**config.mk**
```make
export PLATFORM = asap7
export DESIGN_NAME = inst_encoder
export DESIGN_NICKNAME = d
export VERILOG_FILES = /design/src/rtl/rv32_pkg.sv /design/src/rtl/sync_fifo.sv /design/src/rtl/inst_encoder.sv
export SDC_FILE = /design/constraint.sdc
export NUM_CORES = 1
export LEC_CHECK = 0
export BUFFER_PORTS_ARGS = -buffer_cell BUFx2_ASAP7_75t_R
export CORE_MARGIN = 1
export CORE_UTILIZATION = 59
export CORNER = BC
export CTS_BUF_LIST = BUFx8_ASAP7_75t_R BUFx16f_ASAP7_75t_R
export DETAILED_ROUTE_END_ITERATION = 10
export GPL_ROUTABILITY_DRIVEN = 0
export PLACE_DENSITY = 0.92
export SLEW_MARGIN = 20
export SYNTH_ARGS = -nofsm -noshare
export SYNTH_HDL_FRONTEND = slang
export SYNTH_SLANG_ARGS = --single-unit
```
**constraint.sdc**
```tcl
# times in ps, capacitances in fF
create_clock -name clk -period 300 [get_ports clk]
set_input_delay 30 -clock clk [delete_from_list [all_inputs] [get_ports clk]]
set_output_delay 30 -clock clk [all_outputs]
set_load 1 [all_outputs]
```
**src/rtl/rv32_pkg.sv**
```systemverilog
`default_nettype none
// ============================================================================
// Module : rv32_pkg
// Brief  : Shared RV32I definitions: instruction format enum, opcode
//          constants, canonical NOP and the field-to-word encode function.
// Rev    : 1.0  initial release
// ============================================================================
package rv32_pkg;

    typedef enum logic [2:0] {
        INST_R  = 3'd0,
        INST_I  = 3'd1,
        INST_S  = 3'd2,
        INST_SB = 3'd3,
        INST_UJ = 3'd4,
        INST_U  = 3'd5
    } inst_t;

    localparam logic [6:0] OP_LOAD   = 7'b0000011;
    localparam logic [6:0] OP_IMM    = 7'b0010011;
    localparam logic [6:0] OP        = 7'b0110011;
    localparam logic [6:0] OP_STORE  = 7'b0100011;
    localparam logic [6:0] OP_BRANCH = 7'b1100011;
    localparam logic [6:0] OP_JAL    = 7'b1101111;
    localparam logic [6:0] OP_LUI    = 7'b0110111;

    // addi x0, x0, 0
    localparam logic [31:0] NOP_INST = 32'h0000_0013;

    typedef struct packed {
        logic [31:0] inst;
        logic        err;
    } enc_t;

    // Assemble one instruction word; any illegal immediate or unknown
    // format yields the NOP with err set so the slot is still consumed.
    function automatic enc_t encode(
        input logic [2:0]  typ,
        input logic [6:0]  opcode,
        input logic [4:0]  rd,
        input logic [4:0]  rs1,
        input logic [4:0]  rs2,
        input logic [2:0]  funct3,
        input logic [6:0]  funct7,
        input logic [31:0] imm
    );
        enc_t               r;
        logic signed [31:0] s;
        s      = imm;
        r.inst = NOP_INST;
        r.err  = 1'b0;
        case (typ)
            INST_R:  r.inst = {funct7, rs2, rs1, funct3, rd, opcode};
            INST_I: begin
                if (s < -32'sd2048 || s > 32'sd2047) r.err = 1'b1;
                else r.inst = {imm[11:0], rs1, funct3, rd, opcode};
            end
            INST_S: begin
                if (s < -32'sd2048 || s > 32'sd2047) r.err = 1'b1;
                else r.inst = {imm[11:5], rs2, rs1, funct3, imm[4:0], opcode};
            end
            INST_SB: begin
                if (s < -32'sd4096 || s > 32'sd4094 || imm[0]) r.err = 1'b1;
                else r.inst = {imm[12], imm[10:5], rs2, rs1, funct3,
                               imm[4:1], imm[11], opcode};
            end
            INST_UJ: begin
                if (s < -32'sd1048576 || s > 32'sd1048574 || imm[0]) r.err = 1'b1;
                else r.inst = {imm[20], imm[10:1], imm[11], imm[19:12], rd, opcode};
            end
            INST_U: begin
                if (imm[11:0] != 12'd0) r.err = 1'b1;
                else r.inst = {imm[31:12], rd, opcode};
            end
            default: r.err = 1'b1;
        endcase
        if (r.err) r.inst = NOP_INST;
        return r;
    endfunction

endpackage
`default_nettype wire

```
**src/rtl/sync_fifo.sv**
```systemverilog
`default_nettype none
// ============================================================================
// Module : sync_fifo
// Brief  : Single-clock FIFO with show-ahead head output. Push while full
//          is dropped even if a pop happens in the same cycle.
// Rev    : 1.0  initial release
// ============================================================================
module sync_fifo #(
    parameter int WIDTH = 8,
    parameter int DEPTH = 4
) (
    input  logic                       clk,
    input  logic                       rst,
    input  logic                       push,
    input  logic                       pop,
    input  logic [WIDTH-1:0]           din,
    output logic [WIDTH-1:0]           dout,
    output logic                       full,
    output logic                       empty,
    output logic [$clog2(DEPTH):0]     count
);
    localparam int AW = $clog2(DEPTH);
    localparam logic [AW-1:0] c_ptr_one = 1;
    localparam logic [AW:0]   c_cnt_one = 1;
    localparam logic [AW:0]   c_depth   = DEPTH[AW:0];

    logic [WIDTH-1:0] r_mem [DEPTH];
    logic [AW-1:0]    r_wr_ptr;
    logic [AW-1:0]    r_rd_ptr;
    logic [AW:0]      r_count;
    logic             w_push;
    logic             w_pop;

    assign full   = (r_count == c_depth);
    assign empty  = (r_count == '0);
    assign count  = r_count;
    assign dout   = r_mem[r_rd_ptr];
    assign w_push = push && !full;
    assign w_pop  = pop && !empty;

    // Storage array; no reset needed, validity is tracked by the count.
    always_ff @(posedge clk) begin
        if (w_push) r_mem[r_wr_ptr] <= din;
    end

    // Pointer and occupancy bookkeeping.
    always_ff @(posedge clk) begin
        if (rst) begin
            r_wr_ptr <= '0;
            r_rd_ptr <= '0;
            r_count  <= '0;
        end else begin
            if (w_push) r_wr_ptr <= r_wr_ptr + c_ptr_one;
            if (w_pop)  r_rd_ptr <= r_rd_ptr + c_ptr_one;
            case ({w_push, w_pop})
                2'b10:   r_count <= r_count + c_cnt_one;
                2'b01:   r_count <= r_count - c_cnt_one;
                default: r_count <= r_count;
            endcase
        end
    end

endmodule
`default_nettype wire

```
**src/rtl/inst_encoder.sv**
```systemverilog
`default_nettype none
// ============================================================================
// Module : inst_encoder
// Brief  : Field-level request to RV32I word assembler. Encoded words are
//          tagged with a sequential word address and queued as write beats.
// Rev    : 1.0  initial release
// ============================================================================
module inst_encoder
    import rv32_pkg::*;
#(
    parameter int ADDR_W     = 10,
    parameter int BASE_ADDR  = 0,
    parameter int FIFO_DEPTH = 4
) (
    input  logic              clk,
    input  logic              rst,
    input  logic              start,
    input  logic              stop,
    input  logic              in_valid,
    output logic              in_ready,
    input  logic [2:0]        in_type,
    input  logic [6:0]        in_opcode,
    input  logic [4:0]        in_rd,
    input  logic [4:0]        in_rs1,
    input  logic [4:0]        in_rs2,
    input  logic [2:0]        in_funct3,
    input  logic [6:0]        in_funct7,
    input  logic [31:0]       in_imm,
    output logic              out_valid,
    input  logic              out_ready,
    output logic [31:0]       out_inst,
    output logic [ADDR_W-1:0] out_addr,
    output logic              out_err,
    output logic [7:0]        err_count,
    output logic              busy,
    output logic              done
);
    localparam int              c_width = 32 + ADDR_W + 1;
    localparam int              c_cw    = $clog2(FIFO_DEPTH) + 1;
    localparam logic [ADDR_W-1:0] c_base = ADDR_W'(BASE_ADDR);
    localparam logic [ADDR_W-1:0] c_addr_one = 1;

    typedef enum logic [1:0] {
        ST_IDLE  = 2'd0,
        ST_RUN   = 2'd1,
        ST_DRAIN = 2'd2
    } state_t;

    state_t               r_state;
    state_t               w_state_nxt;
    logic [ADDR_W-1:0]    r_addr;
    logic [7:0]           r_err_count;
    logic                 w_load_addr;
    logic                 w_accept;
    logic                 w_pop;
    logic                 w_full;
    logic                 w_empty;
    logic [c_cw-1:0]      w_count;
    logic [c_width-1:0]   w_din;
    logic [c_width-1:0]   w_dout;
    enc_t                 w_enc;

    assign w_enc = encode(in_type, in_opcode, in_rd, in_rs1, in_rs2,
                          in_funct3, in_funct7, in_imm);

    assign in_ready    = (r_state == ST_RUN) && !w_full;
    assign w_accept    = in_valid && in_ready;
    assign w_pop       = out_ready && !w_empty;
    assign w_din       = {w_enc.inst, r_addr, w_enc.err};
    assign w_load_addr = start && ((r_state == ST_IDLE) ||
                                   (r_state == ST_RUN && !stop));

    // Head fields are forced to zero while empty so stale RAM never shows.
    assign out_valid = !w_empty;
    assign out_inst  = w_empty ? 32'd0 : w_dout[c_width-1 -: 32];
    assign out_addr  = w_empty ? '0    : w_dout[ADDR_W:1];
    assign out_err   = !w_empty && w_dout[0];
    assign err_count = r_err_count;
    assign busy      = (r_state != ST_IDLE);

    sync_fifo #(
        .WIDTH (c_width),
        .DEPTH (FIFO_DEPTH)
    ) u_fifo (
        .clk   (clk),
        .rst   (rst),
        .push  (w_accept),
        .pop   (w_pop),
        .din   (w_din),
        .dout  (w_dout),
        .full  (w_full),
        .empty (w_empty),
        .count (w_count)
    );

    // State register.
    always_ff @(posedge clk) begin
        if (rst) r_state <= ST_IDLE;
        else     r_state <= w_state_nxt;
    end

    // Next-state and done pulse; drain ends on the edge of the final pop.
    always_comb begin
        w_state_nxt = r_state;
        done        = 1'b0;
        case (r_state)
            ST_IDLE:  if (start) w_state_nxt = ST_RUN;
            ST_RUN:   if (stop)  w_state_nxt = ST_DRAIN;
            ST_DRAIN: begin
                if (w_empty || (w_count == c_cw'(1) && w_pop)) begin
                    w_state_nxt = ST_IDLE;
                    done        = 1'b1;
                end
            end
            default:  w_state_nxt = ST_IDLE;
        endcase
    end

    // Write address: reloaded on start, advanced by every accepted request.
    always_ff @(posedge clk) begin
        if (rst)              r_addr <= c_base;
        else if (w_load_addr) r_addr <= c_base;
        else if (w_accept)    r_addr <= r_addr + c_addr_one;
    end

    // Saturating count of requests that were replaced by a NOP.
    always_ff @(posedge clk) begin
        if (rst)
            r_err_count <= 8'd0;
        else if (w_accept && w_enc.err && r_err_count != 8'hFF)
            r_err_count <= r_err_count + 8'd1;
    end

endmodule
`default_nettype wire
```
==> results by group, run 1 <==
Run status
  – Status: completed

STA
  – Number of setup violations in the final report: 0
  – Clock skew: 4.81 ps
  – Final number of max-transition violations: 0
  – Worst slew margin: 0.543
  – RSZ-0062 raised after global routing: false
  – Tmin final: 289 ps
  – Final Hold Vio Count: 0
  – FMAX: 3460 MHz
  – Final period utilization: 0.964
  – Pin slew with the least headroom to its limit: 146 ps
  – Sum Neg Setup Slack: 0 ps

Critical path
  – Critical path class: flip-flop to output port
  – Maximum fanout along the worst path: 80
  – Crit path launch type: flip-flop
  – Critical Path End Type: output port
  – FF-to-FF End: r_addr[8]
  – Reg2reg path depth: 7
  – Reg2Reg Setup Slack: 35 ps
  – WP data required: 270 ps
  – Worst reg2reg startpoint: r_state[0]
  – Worst Path Arrival: 259 ps

Detailed routing
  – 1st-pass router iterations: 4
  – Residual DRC: 0
  – Vias/cell: 7.46
  – Routed wire length per instance: 2.02 um
  – Detail Route Antenna Nets: 0
  – Vias after detailed routing: 10500
  – DRT iter0 DRCs: 260
  – Final wirelength: 2850 um

Cells and area
  – Post-Layout Cell Count: 1407
  – Share of layout cells above drive strength 1: 0.423
  – Commonest non-fill, non-tap cells in the layout: NAND2x1, DFFHQNx1, OA21x2
  – Commonest non-fill, non-tap cell in the layout: NAND2x1
  – Antenna Cells: 0
  – Fillers: 1165
  – Net count, final: 1346
  – P&R area growth vs syn: 10.5%
  – Finished Core Util: 0.663

Power
  – Sequential share of power: 0.417
  – Comb power frac: 0.355
  – Internal power: 2.64 mW
  – Power, Total: 3.69 mW
  – LEAKAGE: 109 nW
  – PD cells: 22500 nW/um^2
  – Switching part of the total: 0.285
  – Clock network power share: 0.228
  – Maximum VDD drop: 7420 uV
  – Psw: 1.05 mW

Worst hold path
  – Hold Crit Class: input pin to flip-flop
  – Hold_sp: in_opcode[1]
  – Hold Path Sink: u_fifo.r_mem[3][12]
  – Worst hold path cell count: 4

CTS
  – Skew-Pair Late Insertion Delay: 61 ps
  – Clk slew on worst S/H paths: 12 ps
  – H-tree levels: 1
  – CTS Buf Count: 24
  – Root Buffer: BUFx8
  – CTS tree: done
  – Post_cts resized: 0
  – TritonCTS Sinks: 201
  – CTS Buffer Depth: 3

Placed design
  – Input/output buffers: 127
  – Placed cell count: 1355
  – Post-DP HPWL: 1990 um

Global route
  – Total gr overflow: 0
  – Gr usage total: 0.105
  – Vias in the first global route: 9548
  – First-pass GRT wire length: 4570 um
  – Largest net degree at the start of global routing: 81

Floorplanning
  – Ports: 128
  – Core area: 247 um^2
  – Initial core utilization: 0.600
  – Area of the die: 318 um^2
  – Standard-cell rows: 58
  – Die X: 17.8 um
  – Chip Height: 17.8 um

Synthesis
  – Ys flop type: DFFHQNx1
  – Syn_nets: 1247
  – Synthesized flop and latch total: 201
  – Syn avg cell area: 0.126 um^2
  – Register area share after synthesis: 0.396
  – Post-Syn Instances: 1174
  – Cell taking the most area after synthesis: DFFHQNx1
  – Yosys warns: 1
  – Share of the synthesized area in the top cell type: 0.396
  – Async set-reset flop share out of synthesis: 0
  – Yosys cell types: 37
  – Top cells by area, synth: DFFHQNx1, NAND2x1, OA21x2
  – Synth Cell Area: 148 um^2

Flow run
  – Max Cap Violations: 0
-- metrics by stage --
step	setup WS [ps]	hold WS, ps	instance area, um^2
2_1_floorplan	56.9	34.4	148
3_3_place_gp	38.5	35.2	157
3_5_place_dp	34.1	35.6	157
4_1_cts	12.3	0.861	164
5_1_grt	1.98	0.768	164
6_report	10.7	2.62	164
-- state kept, by name, summed over array words and instances, names as in the netlist, named ones only --
register         flops
err_count            8
r_addr              10
r_state              2
u_fifo.count         3
u_fifo.r_mem       172
u_fifo.r_rd_ptr      2
u_fifo.r_wr_ptr      2
-- how the worst max path moves through the flow --
stage	to	slack (ps)
detailed placement	r_addr[8]	34
global placement	r_addr[8]	38
floorplan	r_addr[8]	57
global route	out_inst[19]	2
CTS	out_inst[20]	12
finish	out_inst[0]	11
-- layout make-up --
class	instances	area (um^2)	area share
clock inverter	14	0.685	0.00419
timing repair buffer	163	12.9	0.0787
inverter	114	4.99	0.0305
tap	116	3.38	0.0207
multi-input combinational	769	77.7	0.475
sequential	201	58.6	0.358
clock buffer	30	5.39	0.0330
-- kinds of logic after synthesis --
logic type	after synthesis	share of synthesized area
and+or+nand+nor	386	0.235
AOI/OAI and AO/OA	375	0.280
DFF	201	0.396
buffers and inverters	204	0.0805
xor gates and xnor gates	8	0.00866
-- routing by layer --
| metal | global-route usage | wire length, um |
|---|---|---|
| M2 | 0.256 | 1070 |
| M3 | 0.208 | 1370 |
| M4 | 0.0295 | 336 |
| M5 | 0.0175 | 69 |
| M6 | 0 | 0 |
| M7 | 0 | 0 |
-- synthesized netlist by cell type (19+ instances only) --
cell      count
BUFx2        82
OR3x1        19
AND3x1       29
DFFHQNx1    201
OA211x2      92
AO21x1       21
INVx1       114
OA21x2      182
AOI21x1      23
AO22x1       21
AND2x2       37
NAND2x1     246
-- power by group through the flow --
stage / clock [mW] / combinational (mW) / sequential [mW]
after floorplan: 0 / 1.07 / 1.56
after global placement: 0 / 1.29 / 1.56
after detailed placement: 0 / 1.31 / 1.57
after CTS: 0.846 / 1.32 / 1.54
after global routing: 0.878 / 1.37 / 1.55
final: 0.841 / 1.31 / 1.54
-- critical path, cell delays in order, from the launching register on --
cell      delay (ps)
DFFHQNx3          52
BUFx6f            25
OA211x2           48
OA21x2            18
BUFx2             13
-- repair_timing --
item / in CTS / in global routing
hold buffers: 8 / 0
setup buffers: 0 / 0
endpoints found under the hold margin: 26 / 0
setup endpoints to repair: 0 / 7
Power figures use the tool's default switching activity.
==> run 2, diff against run 1 <==
--- a/config.mk
+++ b/config.mk
@@ -5,6 +5,7 @@
 export SDC_FILE = /design/constraint.sdc
 export NUM_CORES = 1
 export LEC_CHECK = 0
+export ABC_AREA = 1
 export BUFFER_PORTS_ARGS = -buffer_cell BUFx2_ASAP7_75t_R
 export CORE_MARGIN = 1
 export CORE_UTILIZATION = 59
==> constraint.sdc (replaced) <==
# times in ps, capacitances in fF
create_clock -name clk -period 290 [get_ports clk]
set_input_delay 29 -clock clk [delete_from_list [all_inputs] [get_ports clk]]
set_output_delay 29 -clock clk [all_outputs]
set_load 1 [all_outputs]
==> run 2 against run 1 <==
  * Setup slack worse by 1.4 ps
  * Clock skew is 0.14 ps higher
  * Highest routed layer is now M7
  * Cell count is 3.3% higher
  * Register-to-register slack hardly changed
  * Non-clock buffer count is 26 higher
  * Count of clock-buffer cells in the layout is 5 lower
  * Sequential share of layout area is 1.1 points lower
  * Via count is 4.7% higher
  * Area after synthesis is 2.3% higher
  * Cell area is 3.0% higher
  * Critical path type unchanged
  * Routed wire length is 11% higher
  * Critical endpoint is now out_inst[31]
==> results by group, run 2 <==
Synthesis
  – Post-synthesis xor/xnor area fraction: 0.00423 (-0.00443)
  – Simple-gate share of the synthesized area: 0.218 (-0.0171)
  – Yosys warns: 1 (unchanged)
  – Synth top cells by count: AO21x1, AOI21x1, DFFHQNx1, AND2x2, NOR2x1
  – Synthesized flop and latch total: 201 (unchanged)
  – Cell taking the most area after synthesis: DFFHQNx1
  – Post-synthesis compound-gate area fraction: 0.330 (+0.0497)
  – Share of the synthesized area in the top cell type: 0.387 (-0.00876)
  – Ys flop type: DFFHQNx1
  – Top cells by area, synth: DFFHQNx1, AOI21x1, AO21x1
  – Synth Cell Area: 152 um^2 (+2.3%)
  – Syn_nets: 1266 (+1.5%)
  – Yosys cell types: 33 (-11%)
  – Largest family of logic cells by synthesized area: compound AO/OA/AOI/OAI gates
  – Most common cell in the synthesized netlist: AO21x1
  – Async set-reset flop share out of synthesis: 0 (unchanged)
  – Adder-cell area share of the yosys netlist: 0 (unchanged)
  – Syn avg cell area: 0.127 um^2 (+0.64%)
  – Post-Syn Instances: 1193 (+1.6%)
  – Register area share after synthesis: 0.387 (-0.00876)

Detailed routing
  – WL M4: 345 um (+2.7%)
  – Routed wire length per instance: 2.18 um (+7.6%)
  – Vias after detailed routing: 11000 (+4.7%)
  – DRT iter0 DRCs: 241 (-7.3%)
  – M3 WL: 1620 um (+18%)
  – Detail Route Antenna Nets: 0 (unchanged)
  – DR top layer: M7
  – M2 Wirelength: 1070 um (-0.37%)
  – Vias/cell: 7.56 (+1.3%)
  – 1st-pass router iterations: 4 (unchanged)
  – Residual DRC: 0 (unchanged)
  – Final wirelength: 3160 um (+11%)

Power
  – Comb power frac: 0.290 (-0.065)
  – PD cells: 18900 nW/um^2 (-16%)
  – Switching part of the total: 0.288 (+0.00236)
  – LEAKAGE: 110 nW (+1.1%)
  – Psw: 916 uW (-13%)
  – Internal power: 2.27 mW (-14%)
  – Maximum VDD drop: 8510 uV (+15%)
  – Clock network power share: 0.241 (+0.013)
  – Sequential share of power: 0.469 (+0.052)

CTS
  – H-tree levels: 1 (unchanged)
  – TritonCTS Sinks: 201 (unchanged)
  – CTS tree: done
  – Post-CTS Setup Repair Bufs: 0 (unchanged)
  – CTS Buf Count: 23 (-4.2%)
  – Clk slew on worst S/H paths: 13 ps (about the same)
  – CTS Buffer Depth: 3 (unchanged)
  – Skew-Pair Late Insertion Delay: 61 ps (about the same)
  – Root Buffer: BUFx8

Flow run
  – Max Cap Violations: 0 (unchanged)

STA
  – RSZ-0062 raised after global routing: false
  – Worst slew margin: 0.630 (+0.0870)
  – Sum Neg Setup Slack: 0 ps (unchanged)
  – FMAX: 3560 MHz
  – Number of setup violations in the final report: 0 (unchanged)
  – Final number of max-transition violations: 0 (unchanged)
  – Pin slew with the least headroom to its limit: 118 ps (-27.8 ps)
  – Final Hold Vio Count: 0 (unchanged)
  – Clock skew: 4.95 ps (+0.140 ps)
  – Hold_ws: 1.51 ps (-1.11 ps)
  – Final period utilization: 0.968
  – Tmin final: 281 ps

Worst hold path
  – Worst hold path cell count: 3 (-1)
  – Hold Crit Class: input pin to flip-flop

Cells and area
  – Commonest non-fill, non-tap cell in the layout: AO21x1
  – Top reg by flops: u_fifo.r_mem
  – Net count, final: 1401 (+4.1%)
  – Share of layout cells above drive strength 1: 0.310 (-0.113)
  – P&R area growth vs syn: 11.3%
  – Largest register FFs: 172 (unchanged)
  – Commonest non-fill, non-tap cells in the layout: AO21x1, AOI21x1, DFFHQNx1
  – Fillers: 1176 (+0.94%)
  – Post-Layout Cell Count: 1454 (+3.3%)
  – Multi-input combinational cell area: 83.7 um^2 (+7.8%)
  – Storage cell area: 58.6 um^2 (about the same)
  – Antenna Cells: 0 (unchanged)

Critical path
  – WP data required: 261 ps (-9 ps)
  – Cell chain of the critical path: NAND2x1 > BUFx3 > NOR2x2 > BUFx8 > AOI21x1 > BUFx2
  – Buffers & Inverters on Critical Path: 3 (+1)
  – Slowest stage cell, crit path: DFFHQNx1
  – Crit-path max cell delay: 50 ps (-2 ps)
  – Crit path launch type: flip-flop
  – Worst Path Arrival: 252 ps (-8 ps)
  – CP top delay family: buffers and inverters
  – Critical Path End Type: output port
  – Reg2reg path depth: 9 (+2)
  – Critical path depth: 6 (+2)
  – Critical path class: flip-flop to output port
  – Reg2Reg Setup Slack: 36 ps (about the same)
  – Maximum fanout along the worst path: 44 (-45%)

Run status
  – Status: completed

Floorplanning
  – Ports: 128 (unchanged)
  – Die X: 18.0 um (+1.0%)
  – Standard-cell rows: 59 (+1.7%)
  – Core area: 255 um^2 (+3.1%)
  – Area of the die: 325 um^2 (+2.0%)
  – Initial core utilization: 0.595 (-0.00497)
  – Chip Height: 18.0 um (+1.0%)

Global route
  – Largest net degree at the start of global routing: 87 (+7.4%)
  – Vias in the first global route: 10500 (+10%)
  – Gr usage total: 0.117 (+0.0127)
  – First-pass GRT wire length: 5060 um (+11%)
  – Total gr overflow: 0 (unchanged)

Placed design
  – Input/output buffers: 127 (unchanged)
  – Placed cell count: 1381 (+1.9%)
  – Post-DP HPWL: 2080 um (+4.8%)
run 2: cell count changes in the layout (fill, tap and decap cells not counted), sizes merged, moves of 21 or more:
cell / delta
BUF: +21
NOR2: +97
OA211: -91
INV: -49
AO21: +202
AO22: -21
AOI21: +179
NAND2: -192
AND2: +112
OA21: -162
run 2: stage by stage:
| stage | setup WS (ps) | area (um^2) | power [mW] | utilization |
|---|---|---|---|---|
| 2_1_floorplan | 52.1 | 152 | 2.26 | - |
| 3_3_place_gp | 33.3 | 161 | 2.42 | 0.631 |
| 3_5_place_dp | 30.4 | 161 | 2.44 | 0.631 |
| 4_1_cts | 9.04 | 169 | 3.19 | 0.662 |
| 5_1_grt | 1.25 | 169 | 3.27 | 0.662 |
| 6_report | 9.27 | 169 | 3.19 | 0.662 |
run 2: worst reg2reg max path: stages (launching register included):
cell	delay, ps
DFFHQNx1	40
INVx1	15
NOR2x1	14
OAI21x1	13
NOR2x1	34
AND3x2	36
INVx1	7
BUFx3	28
AND2x2	44
AOI21x1	9
run 2: final timing paths:
path,from,to
setup reg to reg,r_state[1],u_fifo.r_mem[2][28]
hold / removal,in_rd[0],u_fifo.r_mem[0][18]
setup / recovery,u_fifo.count[0],out_inst[31]
hold reg to reg,err_count[7],err_count[7]
run 2: final cells by class:
class | count | share of cell area
repair buffers | 189 | 0.0869
clock buffers | 25 | 0.0268
flip-flops and latches | 201 | 0.348
clock inverters | 8 | 0.00234
multi-input cells | 842 | 0.497
well taps | 118 | 0.0204
inverters | 71 | 0.0189
run 2: what timing repair did:
action,CTS,global route
setup endpoints to repair,0,3
hold endpoints to repair,129,0
hold buffers,40,0
gates resized for setup,0,1
run 2: power by group through the flow:
stage | Combinational (mW) | Sequential, mW | Clock, mW
final | 0.924 | 1.50 | 0.766
after CTS | 0.925 | 1.50 | 0.767
after floorplan | 0.749 | 1.51 | 0
after global routing | 0.965 | 1.51 | 0.798
after detailed placement | 0.910 | 1.53 | 0
after global placement | 0.900 | 1.52 | 0
run 2: cells by family after synthesis:
| group | Yosys count |
|---|---|
| compound gates | 484 |
| simple gates | 354 |
| flops | 201 |
| buf+inv | 150 |
| xor+xnor | 4 |
run 2: per-layer routing:
layer / track usage / vias up
M3: 0.257 / 730
M1: - / 4262
M4: 0.0226 / 135
M7: 0 / -
M6: 0 / 2
M2: 0.258 / 5858
M5: 0.0310 / 2
==> run 3, diff against run 2 <==
--- a/config.mk
+++ b/config.mk
@@ -7,7 +7,7 @@
 export LEC_CHECK = 0
 export ABC_AREA = 1
 export BUFFER_PORTS_ARGS = -buffer_cell BUFx2_ASAP7_75t_R
-export CORE_MARGIN = 1
+export CORE_MARGIN = 2
 export CORE_UTILIZATION = 59
 export CORNER = BC
 export CTS_BUF_LIST = BUFx8_ASAP7_75t_R BUFx16f_ASAP7_75t_R
==> run 3 against run 2 <==
  * Cell count rose by 0.48%
  * Clock power fell by 5.2%
  * Maximum frequency fell by 0.81%
  * Register-to-register slack improved by 2 ps
  * Die area rose by 23%
  * Critical endpoint is now out_inst[6]
  * Count of clock-buffer cells in the layout fell by 2
  * Sequential power barely moved
  * Largest cell class unchanged
==> results by group, run 3 (synthesis results as in run 2) <==
Run status
  – Status: completed

Floorplanning
  – Initial core utilization: 0.607 (+0.0123)
  – Standard-cell rows: 58 (-1.7%)
  – Die X: 20.0 um (+11%)
  – Chip Height: 20.0 um (+11%)
  – Core area: 249 um^2 (-2.0%)
  – Area of the die: 401 um^2 (+23%)
  – Ports: 128 (unchanged)

Critical path
  – Worst reg2reg startpoint: r_state[1]
  – Maximum fanout along the worst path: 86 (+95%)
  – Buffers & Inverters on Critical Path: 2 (-1)
  – Crit-path max cell delay: 46 ps (-4 ps)
  – Critical Path End Type: output port
  – Slowest stage cell, crit path: DFFHQNx2
  – Cell chain of the critical path: BUFx6f > AO21x1 > AO21x1 > AOI21x1 > BUFx2
  – Crit path launch type: flip-flop
  – WP data required: 261 ps (about the same)
  – Reg2Reg Setup Slack: 39 ps (+2 ps)
  – FF-to-FF End: u_fifo.r_mem[0][30]
  – Critical path class: flip-flop to output port
  – CP most frequent cell: AO21x1
  – Reg2reg path depth: 9 (unchanged)
  – Worst Path Arrival: 254 ps (+2 ps)
  – CP top delay family: compound AO/OA/AOI/OAI gates

Detailed routing
  – Routed wire length per instance: 2.23 um (+2.6%)
  – 1st-pass router iterations: 4 (unchanged)
  – Vias/cell: 7.62 (+0.80%)
  – Vias after detailed routing: 11100 (+1.3%)
  – DRT iter0 DRCs: 248 (+2.9%)
  – Residual DRC: 0 (unchanged)
  – Final wirelength: 3260 um (+3.1%)
  – Detail Route Antenna Nets: 0 (unchanged)

Global route
  – Vias in the first global route: 10300 (-1.6%)
  – First-pass GRT wire length: 5210 um (+3.0%)
  – Total gr overflow: 0 (unchanged)
  – Gr usage total: 0.0956 (-0.0218)
  – Largest net degree at the start of global routing: 87 (unchanged)

CTS
  – Clk slew on worst S/H paths: 12 ps (about the same)
  – CTS Buf Count: 23 (unchanged)
  – Skew-Pair Late Insertion Delay: 61 ps (about the same)
  – Root Buffer: BUFx8
  – Post-CTS Setup Repair Bufs: 0 (unchanged)
  – H-tree levels: 1 (unchanged)
  – TritonCTS Sinks: 201 (unchanged)
  – CTS tree: done
  – CTS Buffer Depth: 3 (unchanged)

Placed design
  – Input/output buffers: 127 (unchanged)
  – Placed Instance Area: 161 um^2 (+0.31%)
  – Post-DP HPWL: 2230 um (+7.1%)

Cells and area
  – P&R area growth vs syn: 11.5%
  – Share of layout cells above drive strength 1: 0.312 (+0.00239)
  – Fillers: 1134 (-3.6%)
  – Largest register FFs: 172 (unchanged)
  – Commonest non-fill, non-tap cell in the layout: AO21x1
  – Commonest non-fill, non-tap cells in the layout: AO21x1, AOI21x1, DFFHQNx1
  – Antenna Cells: 0 (unchanged)
  – Net count, final: 1409 (+0.57%)
  – Final instance area: 169 um^2 (+0.25%)
  – Top reg by flops: u_fifo.r_mem

STA
  – FMAX: 3530 MHz (-0.81%)
  – Worst slew margin: 0.531 (-0.0992)
  – Number of setup violations in the final report: 0 (unchanged)
  – Tmin final: 283 ps (+2.30 ps)
  – RSZ-0062 raised after global routing: false
  – Pin slew with the least headroom to its limit: 150 ps (+31.8 ps)
  – Sum Neg Setup Slack: 0 ps (unchanged)
  – Final number of max-transition violations: 0 (unchanged)
  – Clock skew: 4.00 ps (-0.956 ps)
  – Final Hold Vio Count: 0 (unchanged)
  – Final period utilization: 0.976 (+0.00794)

Flow run
  – Max Cap Violations: 0 (unchanged)

Power
  – Power, Total: 3.15 mW (-1.1%)
  – LEAKAGE: 110 nW (+0.24%)
  – PD cells: 18600 nW/um^2 (-1.4%)
  – Maximum VDD drop: 8480 uV (-0.39%)

Worst hold path
  – Hold_sp: start
  – Hold Crit Class: input pin to flip-flop
  – Worst hold path cell count: 3 (unchanged)
  – Hold Path Sink: r_state[0]
run 3: changes by cell type in the layout (fill, tap and decap cells not counted), sizes merged:
cell,previous run,this run
INV,79,81
CKINVDC,0,1
BUF,214,220
run 3: where the power goes:
group / internal, mW / switching, mW / total (mW)
Clock: 0.369 / 0.357 / 0.726
Combinational: 0.476 / 0.452 / 0.928
Sequential: 1.39 / 0.110 / 1.50
Total: 2.23 / 0.919 / 3.15
run 3: tightest hold or removal path, stage by stage:
cell and delay [ps]:
BUFx2 11, BUFx2 13, OA211x2 21
run 3: metrics by stage:
step           std cells   util  hold WS, ps  setup WS [ps]
6_report            1461  0.677         1.66           6.97
5_1_grt             1461  0.677        0.339          0.648
4_1_cts             1461  0.677        0.394           10.8
3_5_place_dp        1386  0.646         36.5           39.6
3_3_place_gp        1386  0.646         36.4           43.6
2_1_floorplan       1193      -         35.4           52.1
run 3: routing by layer:
layer	up-vias	global-route usage	wire [um]
M1	4279	-	-
M2	5936	0.208	1090
M3	788	0.203	1670
M4	127	0.0223	358
M5	0	0.0281	147
M6	0	0	0
M7	-	0	0
run 3: layout make-up:
| cell class | count | area [um^2] | share of cell area |
|---|---|---|---|
| Clock inverter | 11 | 0.773 | 0.00457 |
| Inverter | 71 | 3.19 | 0.0189 |
| Sequential cell | 201 | 58.6 | 0.347 |
| Timing Repair Buffer | 197 | 15.3 | 0.0902 |
| Tap cell | 116 | 3.38 | 0.0200 |
| Multi-Input combinational cell | 842 | 83.7 | 0.496 |
| Clock buffer | 23 | 4.02 | 0.0238 |
run 3: how the worst max path moves through the flow:
stage / from / to / slack, ps / depth (start not counted)
after floorplan: u_fifo.count[0] / err_count[3] / 52 / 9
after global placement: in_imm[11] / err_count[2] / 44 / 12
after detailed placement: r_state[1] / r_addr[6] / 40 / 10
after CTS: u_fifo.count[0] / out_inst[8] / 11 / 6
after global routing: u_fifo.count[0] / out_inst[8] / 0.6 / 6
final: flip-flop / out_inst[6] / 7 / 5
run 3: timing repair:
item / in CTS / in global routing
hold buffers: 41 / 0
hold endpoints to repair: 125 / 0
gates resized for setup: 0 / 0
